===== config.mk =====
export PLATFORM = asap7
export DESIGN_NAME = alu_wb_stage
export DESIGN_NICKNAME = d
export VERILOG_FILES = /design/src/rtl/alu_pkg.sv /design/src/rtl/alu_wb_fifo.sv /design/src/rtl/alu_wb_stage.sv
export SDC_FILE = /design/constraint.sdc
export NUM_CORES = 1
export LEC_CHECK = 0
export ABC_AREA = 1
export BUFFER_PORTS_ARGS = -buffer_cell BUFx2_ASAP7_75t_R
export CORE_ASPECT_RATIO = 0.75
export CORE_MARGIN = 1
export CORE_UTILIZATION = 45
export CORNER = BC
export CTS_CLUSTER_SIZE = 24
export DETAILED_ROUTE_END_ITERATION = 10
export PLACE_DENSITY_LB_ADDON = 0.12
export SYNTH_ARGS = -nofsm -noshare
export SYNTH_HDL_FRONTEND = slang
export SYNTH_SLANG_ARGS = --single-unit

===== constraint.sdc =====
# times in ps, capacitances in fF
create_clock -name clk -period 146 [get_ports clk]
set_input_delay 21.9 -clock clk [delete_from_list [all_inputs] [get_ports clk]]
set_output_delay 21.9 -clock clk [all_outputs]
set_load 2 [all_outputs]

===== src/rtl/alu_pkg.sv =====
// -----------------------------------------------------------------------------
// alu_pkg
//   Shared types for the 4-bit ALU and its writeback stage.
//   - opcode_t   : ALU operation encoding
//   - wb_entry_t : one buffered writeback entry {result, dest, err}
//   - DATA_W_DEFAULT / REG_W_DEFAULT : widths the entry struct is built from.
//     Modules exposing DATA_W/REG_W parameters default to these values and
//     must be instantiated with matching widths.
//   - opcode_updates_v() : which opcodes own the overflow flag
// -----------------------------------------------------------------------------
package alu_pkg;

  localparam int DATA_W_DEFAULT = 4;
  localparam int REG_W_DEFAULT  = 3;

  typedef enum logic [1:0] {
    OP_ADD  = 2'b00,
    OP_SUB  = 2'b01,
    OP_NAND = 2'b10,
    OP_XOR  = 2'b11
  } opcode_t;

  typedef struct packed {
    logic [DATA_W_DEFAULT-1:0] result;
    logic [REG_W_DEFAULT-1:0]  dest;
    logic                      err;
  } wb_entry_t;

  // Only arithmetic operations can overflow, so only they write V. Logic
  // operations leave the previous V in place.
  function automatic logic opcode_updates_v(input opcode_t op);
    return (op == OP_ADD) || (op == OP_SUB);
  endfunction

endpackage


===== src/rtl/alu_wb_fifo.sv =====
// -----------------------------------------------------------------------------
// alu_wb_fifo
//   In-order DEPTH-entry FIFO of wb_entry_t with valid/ready on both sides.
//   No bypass: an entry written in cycle T is visible at out_entry in T+1.
//   in_ready depends only on the registered count (no out_ready through-path),
//   so a pop on a full FIFO does not admit a push in the same cycle.
//
// Ports:
//   clk, rst_n            clock, asynchronous active-low reset
//   in_valid / in_ready   write handshake
//   in_entry              entry to write
//   out_valid / out_ready read handshake
//   out_entry             head entry (zero while empty)
// -----------------------------------------------------------------------------
module alu_wb_fifo
  import alu_pkg::*;
#(
  parameter int DEPTH = 2            // power of two, >= 2
) (
  input  logic      clk,
  input  logic      rst_n,
  input  logic      in_valid,
  output logic      in_ready,
  input  wb_entry_t in_entry,
  output logic      out_valid,
  input  logic      out_ready,
  output wb_entry_t out_entry
);

  localparam int PTR_W = $clog2(DEPTH);
  localparam int CNT_W = $clog2(DEPTH + 1);

  logic [PTR_W-1:0] wr_ptr;
  logic [PTR_W-1:0] rd_ptr;
  logic [CNT_W-1:0] count;
  wb_entry_t        mem [DEPTH];

  logic push;
  logic pop;

  assign in_ready  = (count != CNT_W'(DEPTH));
  assign out_valid = (count != '0);
  assign push      = in_valid  & in_ready;
  assign pop       = out_valid & out_ready;

  // Pointers are exactly log2(DEPTH) bits, so incrementing wraps modulo DEPTH.
  // NOTE: sequential state uses non-blocking assignments so every register
  // samples pre-edge values regardless of statement order.
  always_ff @(posedge clk or negedge rst_n) begin
    if (!rst_n) begin
      wr_ptr <= '0;
      rd_ptr <= '0;
      count  <= '0;
    end else begin
      if (push) wr_ptr <= wr_ptr + 1'b1;
      if (pop)  rd_ptr <= rd_ptr + 1'b1;
      unique case ({push, pop})
        2'b10:   count <= count + 1'b1;
        2'b01:   count <= count - 1'b1;
        default: count <= count;
      endcase
    end
  end

  // NOTE: the storage array has no reset; its contents are unobservable until
  // written because out_entry is masked by out_valid, and leaving it unreset
  // lets it map onto plain flops or distributed RAM.
  always_ff @(posedge clk) begin
    if (push) mem[wr_ptr] <= in_entry;
  end

  // Masking keeps the outputs at zero after reset and while empty. While a
  // head entry waits for out_ready, rd_ptr and that slot are both frozen
  // (a push can only target a different slot), so the outputs hold stable.
  assign out_entry = out_valid ? mem[rd_ptr] : '0;

endmodule


===== src/rtl/alu_wb_stage.sv =====
// -----------------------------------------------------------------------------
// alu_wb_stage
//   Writeback stage behind the 4-bit ALU. Accepts {result, err, opcode, dest}
//   via valid/ready, buffers entries in an in-order FIFO for the register-file
//   write port, and maintains the architectural Z/N/V flags from accepted
//   results (registered, visible the cycle after the push).
//
//   Optional build macro ALU_WB_ERRCNT_EN adds err_cnt: a saturating count of
//   accepted results carrying err=1.
//
// Ports:
//   clk, rst_n                          clock, asynchronous active-low reset
//   in_valid, in_ready                  upstream handshake
//   in_result, in_err, in_opcode, in_dest  ALU result fields
//   out_valid, out_ready                writeback handshake
//   out_result, out_dest, out_err       head entry fields
//   flag_z, flag_n, flag_v              condition flags
//   err_cnt  [7:0]                      (ALU_WB_ERRCNT_EN only) overflow count
// -----------------------------------------------------------------------------
module alu_wb_stage
  import alu_pkg::*;
#(
  parameter int DATA_W = DATA_W_DEFAULT,  // must match wb_entry_t.result
  parameter int REG_W  = REG_W_DEFAULT,   // must match wb_entry_t.dest
  parameter int DEPTH  = 2
) (
  input  logic              clk,
  input  logic              rst_n,
  input  logic              in_valid,
  output logic              in_ready,
  input  logic [DATA_W-1:0] in_result,
  input  logic              in_err,
  input  logic [1:0]        in_opcode,
  input  logic [REG_W-1:0]  in_dest,
  output logic              out_valid,
  input  logic              out_ready,
  output logic [DATA_W-1:0] out_result,
  output logic [REG_W-1:0]  out_dest,
  output logic              out_err,
  output logic              flag_z,
  output logic              flag_n,
`ifdef ALU_WB_ERRCNT_EN
  output logic [7:0]        err_cnt,
`endif
  output logic              flag_v
);

  wb_entry_t in_entry;
  wb_entry_t out_entry;
  opcode_t   op;
  logic      push;

  assign in_entry = '{result: in_result, dest: in_dest, err: in_err};
  assign op       = opcode_t'(in_opcode);
  assign push     = in_valid & in_ready;

  alu_wb_fifo #(
    .DEPTH (DEPTH)
  ) u_fifo (
    .clk       (clk),
    .rst_n     (rst_n),
    .in_valid  (in_valid),
    .in_ready  (in_ready),
    .in_entry  (in_entry),
    .out_valid (out_valid),
    .out_ready (out_ready),
    .out_entry (out_entry)
  );

  assign out_result = out_entry.result;
  assign out_dest   = out_entry.dest;
  assign out_err    = out_entry.err;

  // Flags follow accepted results in program order, independent of when the
  // writeback side drains the FIFO.
  always_ff @(posedge clk or negedge rst_n) begin
    if (!rst_n) begin
      flag_z <= 1'b0;
      flag_n <= 1'b0;
      flag_v <= 1'b0;
    end else if (push) begin
      flag_z <= (in_result == '0);
      flag_n <= in_result[DATA_W-1];
      if (opcode_updates_v(op)) flag_v <= in_err;
    end
  end

`ifdef ALU_WB_ERRCNT_EN
  always_ff @(posedge clk or negedge rst_n) begin
    if (!rst_n) begin
      err_cnt <= '0;
    end else if (push && in_err && (err_cnt != 8'hFF)) begin
      err_cnt <= err_cnt + 1'b1;
    end
  end
`endif

endmodule

==> impl_metrics.ini, run 1 <==
[timing]
worstMarginPinSlew_ps = 60.96
max_freq_mhz = 5629
fin_setup_tns_ps = -609.3
finClkSkew_ps = 3.634
fin_ws_ps = -31.64
setup_viol = 32
hold_violations = 0
finalCriticalPeriod_ps = 177.6
fin_crit_sh_pct = 121.7
rsz0062_at_grt = yes
slew_violations = 0
relSlewSlack_pct = 80.95

[synth]
syn_area_per_cell_sq_um = 0.1515
yosysTopAreaCell = DFFHQNx1
yosysMostFrequentCell = INVx1
yosys_warnings = 1
synth.area.top_cells = DFFHQNx1, NAND3x2, DFFASRHQNx1
synth_commonest_cells = INVx1, OAI21x1, DFFHQNx1
synth_cells = 148
synth_top_cell_area_share_pct = 20.81
ys_types = 24
seq_area_frac_synth_pct = 32.64
syn_area_sq_um = 22.42
async_flop_share_pct = 30.43
ys_ff_latch = 23
synth_ff_type = DFFHQNx1

[hold_path]
hp-class = input pin to flip-flop

[critical_path]
crit_slowest_cell = DFFASRHQNx1
ff2ff_path_depth = 7
crit_fanout = 5
rrSetupSlack_ps = -19
r2r-start = u_fifo.count[0]
required_ps = 124
max_stage_delay_ps = 47
critPathBufInv = 3
worstReg2RegEnd = flag_n
crit_path_end_kind = output pin
critPathKind = flip-flop to output pin
worst_ep_arrival_time_ps = 156
crit_cells = 5
cp_top_family = flip-flops
start_kind = flip-flop
cp_cell_sequence = BUFx6f > NAND2x2 > INVx4 > AOI211x1 > BUFx3
endpoint = out_err
crit_path_start = u_fifo.count[1]

[global_route]
track_usage_pct = 6.365
grt_overflow = 0
grt_first_pass_wirelength_um = 655
grt_max_degree = 18
grt_pass1_vias = 1379

[power]
pwr_density_cell_mw_per_mm2 = 62940
max-vdd-ir-drop_mv = 19.68
p_leak_uw = 0.01733

[floorplan]
initial_core_util_pct = 46.61
dieArea_sq_um = 82.36
die_h_um = 8.113
fp.dieW_um = 10.15
core_area_sq_um = 48.11
boundaryPins = 27
rows = 22

[final_layout]
fillers = 268
drive_gt1_share_pct = 51.98
diodes = 0
final_cell_area_sq_um = 29.10
synthToLayoutAreaGrowth_pct = 29.78
fin_nets = 217

[placement]
dp_hpwl_um = 265.3
gp_congestion = 0.4880
dp_slack_ps = -2.487
portBuffers = 25
place_area_sq_um = 25.91

[clock_tree]
clock_path_buffers = 2
cts_buffers = 3
path_clk_slew_ps = 31
clock_sinks = 23
root_buffer = BUFx2
clk_latency_ps = 37
cts_tree = built
h-tree-depth = 1

[route]
vias_per_cell = 5.606
drc = 0
antenna_left = 0
drt-initial-drc-count = 1
drtPass1Iterations = 2
drt-total-wl_um = 374
wl_per_cell_um = 1.520
num_vias = 1379

[status]
status = finished, violations left
failed_checks = setup timing

[run]
drv_cap = 0
[state kept, by name (all words and copies together) (netlist names)]
signal,count
flag_n,1
flag_z,1
u_fifo.count,2
flag_v,1
u_fifo.rd_ptr,1
u_fifo.wr_ptr,1
u_fifo.mem,16
[power breakdown]
part / switching [uW] / internal, uW
sequential: 72.3 / 426
combinational: 673 / 510
clock: 75.7 / 74.6
total: 821 / 1010
[worst min-delay path by stage]
stage | startpoint | cells past startpoint | to | slack [ps]
after floorplan | rst_n | 0 | flag_n | 5
after global placement | rst_n | 1 | flag_n | 27
after detailed placement | rst_n | 1 | u_fifo.count[1] | 27
after CTS | in_err | 3 | flag_v | 0.6
after global routing | in_err | 3 | flag_v | 0.4
final | in_err | 3 | flag_v | 2
[worst min-delay path, delay by kind of cell]
family                 cells  cell delay [ps]
buffers and inverters      1               15
and+or+nand+nor            2               16
[through the flow]
| step | instances | utilization [%] | hold WS (ps) | power (uW) |
|---|---|---|---|---|
| 3_3_place_gp | 225 | 53.85 | 27.24 | 1514 |
| 3_5_place_dp | 225 | 53.85 | 27.10 | 1524 |
| 5_1_grt | 246 | 60.48 | 0.3899 | 1903 |
| 6_report | 246 | 60.48 | 1.976 | 1832 |
| 4_1_cts | 244 | 58.48 | 0.5596 | 1807 |
| 2_1_floorplan | 154 | - | 4.997 | 1342 |
[what timing repair did]
item | in CTS | in global routing
pin swaps | 24 | 26
setup buffers | 7 | 2
resized for setup | 21 | 13
cloned | 2 | 1
setup endpoints to repair | 18 | 33
hold buffers | 7 | 1
endpoints found under the hold margin | 11 | 1
[placed cells by master (no fill, tap or decap)]
cell type / n
INVx2: 1
DFFHQNx1: 16
INVx3: 1
OR4x1: 1
XOR2x1: 1
BUFx2: 26
TIEHIx1: 7
BUFx3: 18
OAI21x1: 20
XOR2x2: 2
AOI21x1: 2
AND2x2: 9
INVx1: 21
NOR2x2: 1
BUFx6f: 10
NAND3x1: 2
NAND2x2: 15
NAND3x2: 15
OR3x1: 1
AOI211x1: 8
INVx4: 5
DFFASRHQNx1: 7
BUFx4f: 1
NAND2x1: 11
BUFx12: 1
[layout make-up]
class	count	area, sq um	share of cell area [%]
flip-flops and latches	23	7.319	25.15
repair buffers	52	4.826	16.58
tie cells	7	0.3062	1.052
inverters	27	1.414	4.860
well taps	44	1.283	4.409
repair inverters	1	0.07290	0.2505
multi-input cells	88	13.43	46.14
clock buffers	4	0.4520	1.553
[per-layer routing]
layer | share of wire, % | up-vias | global-route usage (%) | routed length, um
M1 | - | 549 | - | -
M2 | 40 | 753 | 14.82 | 150
M3 | 48 | 60 | 11.97 | 181
M4 | 7.0 | 17 | 2.273 | 26
M5 | 4.0 | 0 | 2.177 | 15
M6 | 0 | 0 | 0 | 0
M7 | 0 | - | 0 | 0
[logic make-up (layout without fill, tap and decap cells)]
| kind of cell | Yosys count | count (layout) | share of synthesized area, % |
|---|---|---|---|
| and+or+nand+nor | 55 | 55 | 35.76 |
| buffers and inverters | 36 | 84 | 11.51 |
| AOI/OAI and AO/OA | 30 | 30 | 17.69 |
| DFF | 23 | 23 | 32.64 |
| xor gates and xnor gates | 3 | 3 | 2.211 |
| other | 1 | 7 | 0.1951 |
No activity file was read; power rests on OpenSTA's default activity.
==> inputs of run 2 (changes only) <==
CORE_UTILIZATION = 44   (was 45)
==> run 2 against run 1 <==
Net effect:
- the flow still finishes with violations (setup timing)
- count of clock-buffer cells in the layout unchanged
- core utilization grew 0.46 points
- maximum frequency shrank 1.0%
- sequential share of layout area decreased by 0.52 points
- flip-flop and latch count did not move
- combinational power rose by 8%
- wire length increased by 5.6%
- worst setup slack lost 1.8 ps
- global-route usage down 0.15 points
- largest cell class unchanged
- highest routed layer unchanged
==> impl_metrics.ini, run 2 (synthesis results as in run 1) <==
[power]
p_leak_uw = 0.01815
pwr_density_cell_mw_per_mm2 = 63430
fin_total_pwr_uw = 1885
max-vdd-ir-drop_mv = 17.95

[status]
status = finished, violations left
failed_checks = setup timing

[critical_path]
crit_fanout = 3
crit_path_end_kind = output pin
required_ps = 124
start_kind = flip-flop
critPathKind = flip-flop to output pin
worst_ep_arrival_time_ps = 158

[final_layout]
diodes = 0
synthToLayoutAreaGrowth_pct = 32.51
top_regs = u_fifo.mem (16), u_fifo.count (2)
final_cell_mix = BUFx2, INVx1, OAI21x1
final_core_util_pct = 60.95
fin_nets = 218
fin_cells = 247
final_cell_area_sq_um = 29.71
largest_reg_flops = 16
fillers = 231
top_register = u_fifo.mem
layout_commonest_cell = BUFx2
drive_gt1_share_pct = 53.20

[placement]
place_area_sq_um = 25.85
placed_cells = 223
portBuffers = 25
gp_congestion = 0.4932
dp_hpwl_um = 262.9

[route]
drc = 0
drt-initial-drc-count = 1
antenna_left = 0
drt-total-wl_um = 395
drtPass1Iterations = 2
wl_per_cell_um = 1.599
vias_per_cell = 5.700
num_vias = 1408

[floorplan]
core_area_sq_um = 48.76
fp.dieW_um = 10.24
rows = 22
initial_core_util_pct = 45.99
boundaryPins = 27
die_h_um = 8.182
dieArea_sq_um = 83.81

[global_route]
grt_first_pass_wirelength_um = 644
grt_overflow = 0
grt_max_degree = 18
track_usage_pct = 6.212
grt_pass1_vias = 1365

[timing]
rsz0062_at_grt = yes
finalCriticalPeriod_ps = 179.5
hold_violations = 0
fin_setup_tns_ps = -820.6
slew_violations = 0
setup_viol = 33
fin_ws_ps = -33.46
finClkSkew_ps = 2.791
worstMarginPinSlew_ps = 60.03
relSlewSlack_pct = 81.24
max_freq_mhz = 5572
fin_crit_sh_pct = 122.9

[clock_tree]
clk_latency_ps = 36
h-tree-depth = 1
root_buffer = BUFx2
clock_path_buffers = 2
cts_tree = built
path_clk_slew_ps = 30
clock_sinks = 23
cts_buffers = 3

[run]
drv_cap = 0

[hold_path]
hp-class = input pin to flip-flop
-- run 2: where the power goes --
part / internal [uW] / switching [uW]
clock: 36.9 / 74.8
combinational: 581 / 692
sequential: 426 / 73.8
-- run 2: path summary, 6_finish.rpt --
check | from | end | slack (ps) | depth (start not counted)
min in group asynchronous | rst_n | flag_n | 11 | 4
setup reg to reg | u_fifo.count[0] | flag_n | -31 | 8
hold / removal | in_dest[0] | u_fifo.mem[1][1] | 2 | 3
hold reg to reg | u_fifo.mem[0][1] | u_fifo.mem[0][1] | 43 | 3
max in group asynchronous | rst_n | u_fifo.rd_ptr | 121 | 4
setup / recovery | u_fifo.count[1] | out_valid | -33 | 5
-- run 2: per-layer routing --
metal | GRT usage (%) | wire length [um]
M2 | 14.09 | 157
M3 | 12.34 | 198
M4 | 2.154 | 26
M5 | 1.637 | 13
M6 | 0 | 0
M7 | 0 | 0
-- run 2: per-stage QoR --
stage	hold WS (ps)	setup WS (ps)
floorplan	4.997	-5.836
global placement	27.18	-7.476
detailed placement	27.16	-9.903
CTS	1.492	-33.09
global route	1.516	-41.23
finish	1.534	-33.46
-- run 2: critical path: stages, from the launching register on --
cell and delay [ps]:
DFFASRHQNx1 48, BUFx3 18, NAND2x2 13, BUFx3 17
BUFx6f 12, BUFx6f 11
-- run 2: area by class of cell --
cell class	count	area, sq um	area share (%)
timing repair inverter	1	0.07290	0.2453
clock buffer	4	0.2916	0.9814
sequential	23	7.319	24.63
multi-input combinational	88	13.47	45.34
tap	44	1.283	4.318
timing repair buffer	53	5.555	18.69
inverter	27	1.414	4.760
tie	7	0.3062	1.030
-- run 2: repair_timing --
item / CTS / global route
pin swaps: 16 / 28
gates cloned: 3 / 1
setup buffers: 13 / 2
hold buffers: 4 / 0
gates resized for setup: 27 / 14
setup endpoints to repair: 20 / 33
endpoints found under the hold margin: 8 / 0
==> inputs of run 3 (changes only) <==
clock period = 210 ps   (was 146 ps; I/O delays follow)
==> run 3 against run 2 <==
Net effect:
- the flow now finishes without violations
- cell count shrank 7.7%
- sequential power shrank 30%
- first-iteration DRC count grew to 3.0 times the previous value
- largest power group unchanged
==> impl_metrics.ini, run 3 (synthesis results as in run 1) <==
[status]
status = finished clean

[final_layout]
fillers = 284
final_cell_area_sq_um = 25.79
final_cell_mix = BUFx2, INVx1, OAI21x1
register_area_sq_um = 7.319
top_regs = u_fifo.mem (16), u_fifo.count (2)
fin_nets = 199
synthToLayoutAreaGrowth_pct = 15.02
drive_gt1_share_pct = 41.85
largest_reg_flops = 16
top_register = u_fifo.mem
diodes = 0
multi_input_area_sq_um = 12.48
layout_commonest_cell = BUFx2

[floorplan]
die_h_um = 8.182
rows = 22
core_area_sq_um = 48.76
dieArea_sq_um = 83.81
initial_core_util_pct = 45.99
boundaryPins = 27
fp.dieW_um = 10.24

[power]
power_frac_seq_pct = 31.9
p_switching_uw = 514.8
pwr-share-comb_pct = 61.3
pwr_density_cell_mw_per_mm2 = 42530
p_leak_uw = 0.01425
p_int_uw = 582.2
pwr-share-clk_pct = 6.9
max-vdd-ir-drop_mv = 10.88
switching_share_pct = 46.93

[route]
wl_per_cell_um = 1.518
antenna_left = 0
drt-initial-drc-count = 3
vias_per_cell = 5.623
drt-total-wl_um = 346
num_vias = 1282
drtPass1Iterations = 2
drc = 0

[global_route]
grt_overflow = 0
track_usage_pct = 5.531
grt_max_degree = 21
grt_first_pass_wirelength_um = 579
grt_pass1_vias = 1301

[critical_path]
required_ps = 179
crit_path_end_kind = output pin
crit_slowest_cell = DFFASRHQNx1
max_stage_delay_ps = 56
worst_ep_arrival_time_ps = 158
cp_cell_sequence = NAND2x2 > INVx4 > AOI211x1 > BUFx2
critPathKind = flip-flop to output pin
crit_fanout = 9
start_kind = flip-flop

[timing]
setup_viol = 0
max_freq_mhz = 5263
slew_violations = 0
worstMarginPinSlew_ps = 69.42
finClkSkew_ps = 2.081
finalCriticalPeriod_ps = 190.0
fin_crit_sh_pct = 90.47
relSlewSlack_pct = 78.31
fin_setup_tns_ps = 0
rsz0062_at_grt = no
hold_violations = 0

[placement]
gp_congestion = 0.4940
portBuffers = 25
place_area_sq_um = 25.09
dp_hpwl_um = 254.9

[run]
drv_cap = 0

[clock_tree]
clock_path_buffers = 2
h-tree-depth = 1
post_cts_resized = 0
path_clk_slew_ps = 28
cts_buffers = 3
root_buffer = BUFx2
clock_sinks = 23
clk_latency_ps = 35
cts_tree = built

[hold_path]
hp-class = input pin to flip-flop
[run 3: changes by cell type in the layout (fill, tap and decap cells not counted), sizes merged]
| cell | delta |
|---|---|
| INV | -1 |
| BUF | -18 |
[run 3: metrics by stage]
stage / worst slack [ps] / power (uW) / cells / utilization [%] / hold WS [ps]
floorplan: 57.53 / 932.8 / 154 / - / 14.60
global placement: 43.57 / 1013 / 219 / 51.47 / 36.82
detailed placement: 42.87 / 1020 / 219 / 51.47 / 36.76
CTS: 2.633 / 1098 / 226 / 52.54 / 8.788
global route: 12.87 / 1143 / 228 / 52.90 / 8.339
finish: 20.01 / 1097 / 228 / 52.90 / 9.317
[run 3: power groups by stage]
stage               registers (uW)  logic (uW)  clock network, uW
finish                         349         672               75.6
global route                   354         707               81.4
CTS                            355         665               77.6
detailed placement             369         651                  0
global placement               368         645                  0
floorplan                      349         583                  0
[run 3: worst paths after layout]
| kind | startpoint | to | slack [ps] | cells past startpoint |
|---|---|---|---|---|
| max | u_fifo.count[1] | out_result[2] | 20 | 4 |
| min | in_opcode[1] | flag_v | 9 | 3 |
| max reg2reg | u_fifo.count[1] | flag_n | 27 | 6 |
| min reg2reg | u_fifo.mem[0][2] | u_fifo.mem[0][2] | 44 | 3 |
| max in group asynchronous | rst_n | u_fifo.wr_ptr | 187 | 3 |
| min in group asynchronous | rst_n | flag_n | 10 | 3 |
[run 3: metal layers]
layer / track usage, % / vias up / wire, um
M7: 0 / - / 0
M5: 1.637 / 0 / 13
M6: 0 / 0 / 0
M3: 11.18 / 47 / 175
M2: 11.30 / 701 / 124
M4: 2.856 / 17 / 32
M1: - / 517 / -
[run 3: layout make-up]
| class | instances | area share [%] |
|---|---|---|
| Inverter | 27 | 5.370 |
| Tie cell | 7 | 1.187 |
| Tap cell | 44 | 4.975 |
| Timing Repair Buffer | 35 | 10.57 |
| Multi-Input combinational cell | 88 | 48.39 |
| Sequential cell | 23 | 28.38 |
| Clock buffer | 4 | 1.131 |
[run 3: what timing repair did]
item                                    4_1_cts  5_1_grt
setup buffers                                 1        2
endpoints found under the setup margin        2        8
hold endpoints to repair                      7        0
hold buffers                                  2        0
[run 3: worst max-delay path, delay by kind of cell, from the launching register on]
kind                   cells  cell delay, ps
buffers and inverters      2              32
AOI/OAI and AO/OA          1              14
DFF                        1              56
and+or+nand+nor            1              19
